$ cat src/rtl/lgn_pkg.sv
// Shared defaults and FSM state type for the logic-gate-network class scorer.
package lgn_pkg;

  localparam int unsigned DefN       = 15;
  localparam int unsigned DefClasses = 10;
  localparam int unsigned DefSumW    = 4;
  localparam int unsigned DefClsW    = 4;

  typedef enum logic [1:0] {
    StIdle,
    StScan,
    StDone
  } state_e;

endpackage

$ cat src/rtl/lgn_popcount.sv
// Combinational population count of an N-bit group, zero-extended to SUM_W bits.
module lgn_popcount #(
  parameter int unsigned N     = 15,
  parameter int unsigned SUM_W = 4
) (
  input  logic [N-1:0]     bits,
  output logic [SUM_W-1:0] count
);

  always_comb begin
    count = '0;
    for (int i = 0; i < N; i++) begin
      count = count + SUM_W'(bits[i]);
    end
  end

endmodule

$ cat src/rtl/lgn_score_sequencer.sv
// Time-multiplexed class scorer: snapshots the net output, popcounts one class per
// cycle through a shared popcounter, stores per-class scores and tracks the argmax.
module lgn_score_sequencer
  import lgn_pkg::*;
#(
  parameter int unsigned N       = DefN,
  parameter int unsigned CLASSES = DefClasses,
  parameter int unsigned SUM_W   = DefSumW,
  parameter int unsigned CLS_W   = DefClsW
) (
  input  logic                 clk,
  input  logic                 rst,
  input  logic                 start,
  input  logic [CLASSES*N-1:0] net_out,
  output logic                 busy,
  output logic                 done,
  output logic [CLS_W-1:0]     best_class,
  output logic [SUM_W-1:0]     best_score,
  input  logic [CLS_W-1:0]     score_sel,
  output logic [SUM_W-1:0]     score_rd
);

  state_e                 state_q, state_d;
  logic [CLASSES*N-1:0]   snap_q, snap_d;
  logic [CLS_W-1:0]       cls_q, cls_d;
  logic [CLS_W-1:0]       run_class_q, run_class_d;
  logic [SUM_W-1:0]       run_best_q, run_best_d;
  logic [CLS_W-1:0]       best_class_q, best_class_d;
  logic [SUM_W-1:0]       best_score_q, best_score_d;
  logic                   done_q, done_d;
  logic [SUM_W-1:0]       score_q [CLASSES];
  logic                   score_we;
  logic [N-1:0]           slice;
  logic [SUM_W-1:0]       pc;

  assign slice = snap_q[cls_q*N +: N];

  lgn_popcount #(
    .N     (N),
    .SUM_W (SUM_W)
  ) u_popcount (
    .bits  (slice),
    .count (pc)
  );

  always_comb begin
    state_d      = state_q;
    snap_d       = snap_q;
    cls_d        = cls_q;
    run_class_d  = run_class_q;
    run_best_d   = run_best_q;
    best_class_d = best_class_q;
    best_score_d = best_score_q;
    done_d       = 1'b0;
    score_we     = 1'b0;
    unique case (state_q)
      StIdle: begin
        if (start) begin
          snap_d      = net_out;
          cls_d       = '0;
          run_best_d  = '0;
          run_class_d = '0;
          state_d     = StScan;
        end
      end
      StScan: begin
        score_we = 1'b1;
        // Strict compare keeps the lowest index on ties.
        if (cls_q == '0 || pc > run_best_q) begin
          run_best_d  = pc;
          run_class_d = cls_q;
        end
        if (cls_q == CLS_W'(CLASSES - 1)) begin
          state_d = StDone;
        end else begin
          cls_d = cls_q + 1'b1;
        end
      end
      StDone: begin
        best_class_d = run_class_q;
        best_score_d = run_best_q;
        done_d       = 1'b1;
        state_d      = StIdle;
      end
      default: state_d = StIdle;
    endcase
  end

  always_ff @(posedge clk or posedge rst) begin
    if (rst) begin
      state_q      <= StIdle;
      snap_q       <= '0;
      cls_q        <= '0;
      run_class_q  <= '0;
      run_best_q   <= '0;
      best_class_q <= '0;
      best_score_q <= '0;
      done_q       <= 1'b0;
    end else begin
      state_q      <= state_d;
      snap_q       <= snap_d;
      cls_q        <= cls_d;
      run_class_q  <= run_class_d;
      run_best_q   <= run_best_d;
      best_class_q <= best_class_d;
      best_score_q <= best_score_d;
      done_q       <= done_d;
    end
  end

  always_ff @(posedge clk or posedge rst) begin
    if (rst) begin
      for (int i = 0; i < CLASSES; i++) begin
        score_q[i] <= '0;
      end
    end else if (score_we) begin
      score_q[cls_q] <= pc;
    end
  end

  always_comb begin
    score_rd = '0;
    if (int'(score_sel) < int'(CLASSES)) begin
      score_rd = score_q[score_sel];
    end
  end

  assign busy       = (state_q != StIdle);
  assign done       = done_q;
  assign best_class = best_class_q;
  assign best_score = best_score_q;

endmodule

$ cat config.mk
export PLATFORM = ihp-sg13g2
export DESIGN_NAME = lgn_score_sequencer
export DESIGN_NICKNAME = d
export VERILOG_FILES = /design/src/rtl/lgn_pkg.sv /design/src/rtl/lgn_popcount.sv /design/src/rtl/lgn_score_sequencer.sv
export SDC_FILE = /design/constraint.sdc
export NUM_CORES = 1
export LEC_CHECK = 0
export BUFFER_PORTS_ARGS = -buffer_cell sg13g2_buf_2
export CORE_AREA = 18 18 188 317
export CTS_CLUSTER_SIZE = 8
export DETAILED_ROUTE_END_ITERATION = 10
export DIE_AREA = 0 0 206 335
export HOLD_SLACK_MARGIN = 0.06
export PLACE_DENSITY = 0.62
export SYNTH_ARGS = -nofsm -noshare
export SYNTH_HDL_FRONTEND = slang
export SYNTH_SLANG_ARGS = --single-unit
$ cat constraint.sdc
create_clock -name clk -period 8.47 [get_ports clk]
set_input_delay 1.694 -clock clk [delete_from_list [all_inputs] [get_ports clk]]
set_output_delay 1.694 -clock clk [all_outputs]
set_load 0.01 [all_outputs]
==> results of run 1 <==
final cells by class:
class | count | area share, %
timing repair buffer | 265 | 10.0
multi-input combinational | 602 | 35.9
sequential | 213 | 46.8
clock buffer | 34 | 6.82
inverter | 17 | 0.415
cell families (layout without fill, tap and decap cells):
family,after synthesis,in the layout,synth area share (%)
compound gates,151,151,8.14
buf+inv,83,316,4.49
mux,225,225,22.4
flops,213,213,54.1
xor+xnor,23,23,1.73
simple gates,203,203,9.18
sequential cells by signal (all words and copies together) (netlist names), 2 cells and up:
name / flops
run_best_q: 4
snap_q: 150
score_q: 40
best_class: 4
best_score: 4
state_q: 2
run_class_q: 4
cls_q: 4
metal layers:
layer | vias up | part of all wire, % | track usage, % | wire [um]
Metal3 | 113 | 41 | 11.3 | 16600
Metal5 | - | 0 | 0 | 0
Metal4 | 0 | 2.1 | 0.0762 | 852
Metal1 | 3874 | - | - | -
Metal2 | 3483 | 57 | 20.3 | 22800
through the flow:
stage          setup WS (ns)  std cells
2_1_floorplan           2.96        898
3_3_place_gp            4.07       1097
3_5_place_dp            4.04       1097
4_1_cts                 4.03       1131
5_1_grt                 3.97       1131
6_report                4.03       1131
final timing paths:
kind                                   start        endpoint  slack [ns]  depth (start not counted)
worst max-delay path            score_sel[0]     score_rd[2]        4.03                          6
worst min-delay path             score_q[22]     score_q[22]        0.28                          2
worst max register to register      cls_q[0]  run_class_q[1]        4.60                         20
worst min register to register   score_q[22]     score_q[22]        0.28                          2
max in group asynchronous                rst     snap_q[115]        5.37                          7
min in group asynchronous                rst       snap_q[6]        1.77                          2
layout by cell type (no fill, tap or decap), types with 21 or more instances in the layout:
master      n
buf_16     33
mux2_1    213
buf_2     170
a21oi_1    34
nor2_1     33
nand2b_1   21
o21ai_1    56
dfrbpq_1  213
nand2_1    64
buf_1      95
a22oi_1    30
critical path, delay by kind of cell:
| kind | cells | cell delay (ns) |
|---|---|---|
| AOI/OAI and AO/OA | 2 | 0.26 |
| buffers and inverters | 3 | 0.48 |
| muxes | 1 | 0.32 |
==> impl_results.md, run 1 <==
- GPL Wtd Cong: 0.518
- Number of rows in the core area: ~80
- Core Util, Final: 44.6%
- Post-layout nets: 1288
- Setup TNS: 0 ns
- Setup Buffers After CTS: 0
- Max-slew violation count: 0
- Placed wire-length estimate after detailed placement: 32700 um
- Ant diodes: 0
- Clock tree from TritonCTS: built
- Clock transition time at the flip-flop clock pins of the worst setup and hold paths: 0.02 ns
- Number of different library cells in the post-synthesis netlist: 35
- CTS Buffer Depth: 3
- Crit path arrival time: about 2.8 ns
- DRC marker count from the first detailed-route iteration: 494
- Share of the cycle needed by the critical path after routing: 52.4%
- Number of buffers inserted by hold repair at cts: 0
- IO buf count: 170
- Worst slew margin relative to its limit: 82.7%
- Height of the die: 335 um
- CP peak stage delay: approximately 0.32 ns
- Classification of the worst setup path: primary input to output pin
- Fin Hold WS: around 0.28 ns
- Fraction of synthesized cell area taken by the top area cell type: 54.1%
- Grt total ovfl: 0
- Ranking of synthesized cells by area: dfrbpq_1, mux2_1, o21ai_1
- Vias in the first global route: 7985
- Clock buffer count from CTS: 32
- Largest net degree at the start of global routing: 9
- Final instance area: roughly 22000 sq um
- Category of the worst setup path capture point: output pin
- Most used cell along the critical path: buf_2
- Final setup violating endpoints: 0
- RSZ-0062 raised after global routing: false
- Skew-Pair Late Insertion Delay: 0.25 ns
- Type of the worst min-delay path: register to register
- Startpoint Class: primary input
- Syn avg cell area: 21.5 sq um
- Maximum clock skew at final layout: slightly above 0.007 ns
- Die area: slightly below 70000 sq um
- Routed wire per std cell: 35.6 um
- Total Routed Length: between 40000 and 50000 um
- Max-Cap Viols: 0
- Fillcell total: 2942
- Global Route Usage Sum: around 7.7%
- Initial Utilization: 38.6%
- Clock root buffer: buf_16
- Drc violations: 0
- Post_cts resized: 0
- Sequential area share after synthesis: a little over half
- First-pass GRT wire length: 59300 um
- Largest area contributor in the netlist: dfrbpq_1
- Synthesized net count: 1055
- Crit path time final: 4.44 ns
- Vias: 7470
- # IOs: approximately 170
- Slew at the pin closest to its max-slew limit: 0.434 ns
- Area taken by flip-flops and latches: 10400 sq um
- Multi-input logic area: 8000 sq um
- Pins over their fanout limit: 0
- Number of tap cells inserted: 0
- Die X: 206 um
- Cell with the largest stage delay on the worst path: mux4_1
- Peak clock frequency supported by timing: 225 MHz
- Commonest cells post-synth: dfrbpq_1, mux2_1, nand2_1
- Layout overhead on the synthesized area: 15.4%
- Max Fanout on Critical Path: 8
- Register bit total from synthesis: between 200 and 250
- Initial antenna violation count: 1
- Synthesized netlist cell count: 898
- Hold Violations, Final: 0
- Layout cell share with drive strength beyond 1: 19.1%
- Yosys warning total: 1
- Clock tree sinks: approximately 210
- Ratio of routed vias to standard cells: 6.60
- Result of the run: finished clean
- Number of nets with antenna violations after routing: 0
- Ordered cell list for the critical path: buf_2 > buf_1 > mux4_1 > a221oi_1 > a21oi_1 > buf_2
- Syn Std Cell Area: around 19000 sq um
- First-pass iteration count of the detailed router: 4
- Required time reported for the critical path endpoint: 6.78 ns
- Total number of H-tree levels: 2
- Core box area: 50000 sq um
- DP Area: 20800 sq um
- Most frequently used flop master after synthesis: dfrbpq_1
Power of run 1 is not shown: default switching activity piles up to over one toggle a cycle in this logic, so the estimate is an artifact.
==> run 2, diff against run 1 <==
- clock period: 8.47 -> 4.1 ns (I/O delays scaled with it)
==> impl_results.md, run 2 (synthesis results as in run 1) <==
- Result of the run: finished clean
- Type of the worst min-delay path: register to register
- Post_cts resized: 0 (unchanged)
- Clock buffer count from CTS: 32 (unchanged)
- Startpoint Class: register
- Setup Buffers After CTS: 0 (unchanged)
- Setup TNS: 0 ns (unchanged)
- DP Area: 20800 sq um (+0.18%)
- Cell family contributing the most delay on the critical path: simple AND/OR/NAND/NOR gates
- Clock tree from TritonCTS: built
- First-pass GRT wire length: 60800 um (+2.5%)
- Total Routed Length: 41100 um (+1.9%)
- Height of the die: 335 um (unchanged)
- CP Launch Point: cls_q[1]
- Skew-Pair Late Insertion Delay: 0.25 ns (about the same)
- Final instance area: 22300 sq um (+0.17%)
- DRC marker count from the first detailed-route iteration: 527 (+6.7%)
- Max-Cap Viols: 0 (unchanged)
- Non-filler instance count after layout: 1136 (+0.44%)
- Cell with the largest stage delay on the worst path: xnor2_1
- Clock transition time at the flip-flop clock pins of the worst setup and hold paths: 0.03 ns (about the same)
- Slew at the pin closest to its max-slew limit: 0.473 ns (+0.0391 ns)
- Hold Violations, Final: 0 (unchanged)
- Worst slew margin relative to its limit: 81.1% (-1.6 points)
- Number of buffers inserted by hold repair at cts: 0 (unchanged)
- Crit path time final: 3.65 ns
- Largest net degree at the start of global routing: 9 (unchanged)
- Clock root buffer: buf_16
- Regs by FF count: snap_q (150), score_q (40)
- Share of the cycle needed by the critical path after routing: 89.1%
- Global Route Usage Sum: 7.84% (+0.16 points)
- Multi-input logic area: 8000 sq um (unchanged)
- Post-layout nets: 1293 (+0.39%)
- Initial Utilization: 38.6% (unchanged)
- Initial antenna violation count: 0 (-1)
- Layout cell share with drive strength beyond 1: 19.1% (about the same)
- Cell total after placement: 1102 (+0.46%)
- Number of flip-flops under the largest register name: 150 (unchanged)
- GPL Wtd Cong: 0.521 (+0.58%)
- Clock tree sinks: 213 (unchanged)
- Vias in the first global route: 8222 (+3.0%)
- Critical register-to-register path startpoint: cls_q[1]
- Number of nets with antenna violations after routing: 0 (unchanged)
- Crit path arrival time: 3.78 ns (+1.03 ns)
- Commonest cells after routing, fill and taps aside: mux2_1, dfrbpq_1, buf_2
- Max-slew violation count: 0 (unchanged)
- Vias: 7671 (+2.7%)
- Final setup violating endpoints: 0 (unchanged)
- Core Util, Final: 44.7% (+0.076 points)
- Routed wire per std cell: 36.2 um (+1.5%)
- Die X: 206 um (unchanged)
- Number of cells traversed by the worst register-to-register path: 19 (-5.0%)
- RSZ-0062 raised after global routing: false
- Total number of H-tree levels: 2 (unchanged)
- CP peak stage delay: 0.26 ns (-0.06 ns)
- Number of tap cells inserted: 0 (unchanged)
- Required time reported for the critical path endpoint: 4.23 ns (-2.55 ns)
- Placed wire-length estimate after detailed placement: 33400 um (+2.2%)
- Reg2Reg Capture Point: run_class_q[3]
- Ordered cell list for the critical path: buf_1 > buf_1 > or2_1 > buf_1 > a21oi_1 > a22oi_1 > nand2_1 > xnor2_1 > xnor2_1 > a21oi_1 > mux2_1 > nand4_1 > a22oi_1 > or4_1 > and4_1 > nand2b_2 > o21ai_1 > a21oi_2 > mux2_1
- Fillcell total: 2929 (-0.44%)
- Setup crit end: run_class_q[3]
- Number of rows in the core area: 78 (unchanged)
- Classification of the worst setup path: register to register
- Pins over their fanout limit: 0 (unchanged)
- Max Fanout on Critical Path: 8 (unchanged)
- Flop-to-flop setup slack: 0.45 ns (-4.15 ns)
- Die area: 69000 sq um (unchanged)
- Category of the worst setup path capture point: register
- # IOs: 171 (unchanged)
- Area taken by flip-flops and latches: 10400 sq um (unchanged)
- Critical path buffers and inverters: 3 (unchanged)
- Core box area: 50000 sq um (unchanged)
- Drc violations: 0 (unchanged)
- CTS Buffer Depth: 3 (unchanged)
- IO buf count: 170 (unchanged)
- Logic depth of the worst setup path including buffers: 19 (+13)
- Grt total ovfl: 0 (unchanged)
- First-pass iteration count of the detailed router: 5 (+1)
- Layout overhead on the synthesized area: 15.6%
- Ratio of routed vias to standard cells: 6.75 (+2.2%)
- Most used cell along the critical path: buf_1
- Most flops, register: snap_q
- Maximum clock skew at final layout: 0.00664 ns (-0.000469 ns)
- Peak clock frequency supported by timing: 274 MHz
- Ant diodes: 0 (unchanged)
## run 2: cell count changes in the layout (fill, tap and decap cells not counted), sizes merged
cell / previous run / this run
buf: 299 / 304
## run 2: metal layers
layer   up-vias  global-route usage, %  wire length, um
Metal1     3877                      -                -
Metal2     3580                   20.8            22500
Metal3      214                   11.1            16700
Metal4        0                  0.521             1930
Metal5        -                      0                0
## run 2: area by class of cell
| type | count | share of cell area [%] |
|---|---|---|
| Multi-Input combinational cell | 602 | 35.9 |
| Sequential cell | 213 | 46.8 |
| Clock buffer | 34 | 6.81 |
| Timing Repair Buffer | 270 | 10.2 |
| Inverter | 17 | 0.423 |
## run 2: stage by stage
stage	hold slack (ns)	worst slack, ns
6_report	0.283	0.448
5_1_grt	0.297	0.172
4_1_cts	0.283	0.502
3_5_place_dp	0.276	0.534
3_3_place_gp	0.271	0.595
2_1_floorplan	0.262	1.24
## run 2: worst register-to-register path: cells and delay by family, from the launching register on
kind | cells | stage delay [ns]
mux | 2 | 0.37
compound gates | 6 | 0.89
xor+xnor | 2 | 0.44
buf+inv | 3 | 0.57
simple gates | 6 | 1.02
flops | 1 | 0.24
## run 2: how the worst min path moves through the flow
stage | from | to | cells after the start
finish | score_q[36] | score_q[36] | 2
global route | score_q[36] | score_q[36] | 2
CTS | score_q[36] | score_q[36] | 2
detailed placement | score_q[25] | score_q[25] | 2
global placement | score_q[2] | score_q[2] | 2
floorplan | score_q[24] | score_q[24] | 2
Power of run 2 is left out for the same reason.
==> run 3, diff against run 2 <==
- CORE_AREA: 18 18 188 317 -> 24 24 194 323
- DIE_AREA: 0 0 206 335 -> 0 0 218 347
==> impl_results.md, run 3 (synthesis results as in run 1) <==
- Result of the run: finished clean
- Routed length on Metal3: 17400 um (+4.6%)
- Drc violations: 0 (unchanged)
- Clock tree sinks: 213 (unchanged)
- GPL Wtd Cong: 0.520 (-0.15%)
- Clock tree from TritonCTS: built
- Initial Utilization: 38.5% (-0.11 points)
- Die X: 218 um (+5.8%)
- Initial antenna violation count: 0 (unchanged)
- # IOs: 171 (unchanged)
- Largest net degree at the start of global routing: 9 (unchanged)
- Commonest cells after routing, fill and taps aside: mux2_1, dfrbpq_1, buf_2
- Post-layout nets: 1291 (-0.15%)
- Setup Buffers After CTS: 0 (unchanged)
- Final setup violating endpoints: 0 (unchanged)
- Hold Violations, Final: 0 (unchanged)
- CTS Buffer Depth: 3 (unchanged)
- Share of the cycle needed by the critical path after routing: 88.5% (-0.55 points)
- Ordered cell list for the critical path: buf_1 > buf_1 > buf_1 > mux2_1 > o21ai_1 > nand4_1 > xor2_1 > xor2_1 > xnor2_1 > o21ai_1 > nand4_1 > a22oi_1 > or4_1 > and4_1 > nand2b_2 > o21ai_1 > a21oi_2 > mux2_1
- Setup TNS: 0 ns (unchanged)
- Number of buffers inserted by hold repair at cts: 0 (unchanged)
- Classification of the worst setup path: register to register
- Layout cell share with drive strength beyond 1: 19.1% (+0.034 points)
- Most flops, register: snap_q
- Cell with the largest stage delay on the worst path: nand4_1
- Type of the worst min-delay path: register to register
- Die area: 75600 sq um (+9.6%)
- Height of the die: 347 um (+3.6%)
- Number of tap cells inserted: 0 (unchanged)
- CP peak stage delay: 0.27 ns (about the same)
- Vias in the first global route: 8110 (-1.4%)
- Routed wire per std cell: 37.5 um (+3.7%)
- IO buf count: 170 (unchanged)
- Metal4 wire length: 1750 um (-9.4%)
- Max-slew violation count: 0 (unchanged)
- Cell total after placement: 1100 (-0.18%)
- Grt total ovfl: 0 (unchanged)
- Regs by FF count: snap_q (150), score_q (40)
- Placed wire-length estimate after detailed placement: 34800 um (+4.4%)
- Layout overhead on the synthesized area: 15.5% (about the same)
- Ratio of routed vias to standard cells: 6.73 (-0.37%)
- Number of flip-flops under the largest register name: 150 (unchanged)
- Ant diodes: 0 (unchanged)
- Core box area: 50100 sq um (+0.28%)
- Total number of H-tree levels: 2 (unchanged)
- Number of nets with antenna violations after routing: 0 (unchanged)
- Maximum clock skew at final layout: 0.00686 ns (+0.000217 ns)
- First-pass iteration count of the detailed router: 5 (unchanged)
- Pre-CTS setup slack: 0.538 ns (+0.00457 ns)
- Worst Setup Slack, final: 0.471 ns (+0.0224 ns)
- DRC marker count from the first detailed-route iteration: 498 (-5.5%)
- Slew at the pin closest to its max-slew limit: 0.429 ns (-0.0445 ns)
- Required time reported for the critical path endpoint: 4.23 ns (about the same)
- Vias: 7629 (-0.55%)
- Metal2 wire length: 23300 um (+3.8%)
- Critical path buffers and inverters: 3 (unchanged)
- Number of rows in the core area: 78 (unchanged)
- Global Route Usage Sum: 7.36% (-0.48 points)
- Post_cts resized: 0 (unchanged)
- Max-Cap Viols: 0 (unchanged)
- First-pass GRT wire length: 62000 um (+2.0%)
- Peak clock frequency supported by timing: 276 MHz (+0.62%)
- Cell family contributing the most delay on the critical path: simple AND/OR/NAND/NOR gates
- RSZ-0062 raised after global routing: false
- Clock buffer count from CTS: 32 (unchanged)
- Clock transition time at the flip-flop clock pins of the worst setup and hold paths: 0.02 ns (about the same)
- Max Fanout on Critical Path: 8 (unchanged)
- Skew-Pair Late Insertion Delay: 0.25 ns (about the same)
- Category of the worst setup path capture point: register
- Final instance area: 22300 sq um (about the same)
- Startpoint Class: register
- Worst slew margin relative to its limit: 82.9% (+1.8 points)
- Total Routed Length: 42500 um (+3.5%)
- Non-filler instance count after layout: 1134 (-0.18%)
- Crit path arrival time: 3.76 ns (-0.02 ns)
- DP Area: 20800 sq um (about the same)
- Crit path time final: 3.63 ns (-0.0224 ns)
- Pins over their fanout limit: 0 (unchanged)
- Clock root buffer: buf_16
## run 3: changes by cell type in the layout (fill, tap and decap cells not counted)
cell   before  now
buf_1     100   98
## run 3: metrics by stage
stage / hold WS [ns] / util, %
6_report: 0.283 / 44.5
3_5_place_dp: 0.277 / 41.5
4_1_cts: 0.285 / 44.5
5_1_grt: 0.293 / 44.5
2_1_floorplan: 0.262 / -
3_3_place_gp: 0.271 / 41.5
## run 3: path summary, 6_finish.rpt
check                                 start             end  cells past startpoint  slack, ns
min in group asynchronous               rst      snap_q[71]                      3       1.03
worst min register to register  score_q[24]     score_q[24]                      2       0.28
worst max-delay path               cls_q[1]  run_class_q[2]                     18       0.47
worst min-delay path            score_q[24]     score_q[24]                      2       0.28
worst max register to register     cls_q[1]  run_class_q[2]                     18       0.47
max in group asynchronous               rst     snap_q[113]                      6       2.22
## run 3: layout make-up
type | count | area, sq um
Fill cell | 2920 | 27800
Sequential cell | 213 | 10400
Multi-Input combinational cell | 602 | 8000
Timing Repair Buffer | 268 | 2250
Clock buffer | 34 | 1520
Inverter | 17 | 94.3
## run 3: layer usage
metal / track usage, % / share of wire, %
Metal2: 19.7 / 55
Metal3: 10.6 / 41
Metal4: 0.150 / 4.1
Metal5: 0 / 0.028
## run 3: worst reg2reg max path: cells and delay by family (launching register included)
family / cells / stage delay [ns]
xor gates and xnor gates: 3 / 0.62
and+or+nand+nor: 5 / 1.05
AOI/OAI and AO/OA: 5 / 0.70
DFF: 1 / 0.19
buffers and inverters: 3 / 0.56
muxes: 2 / 0.41
Power of run 3 is left out for the same reason.
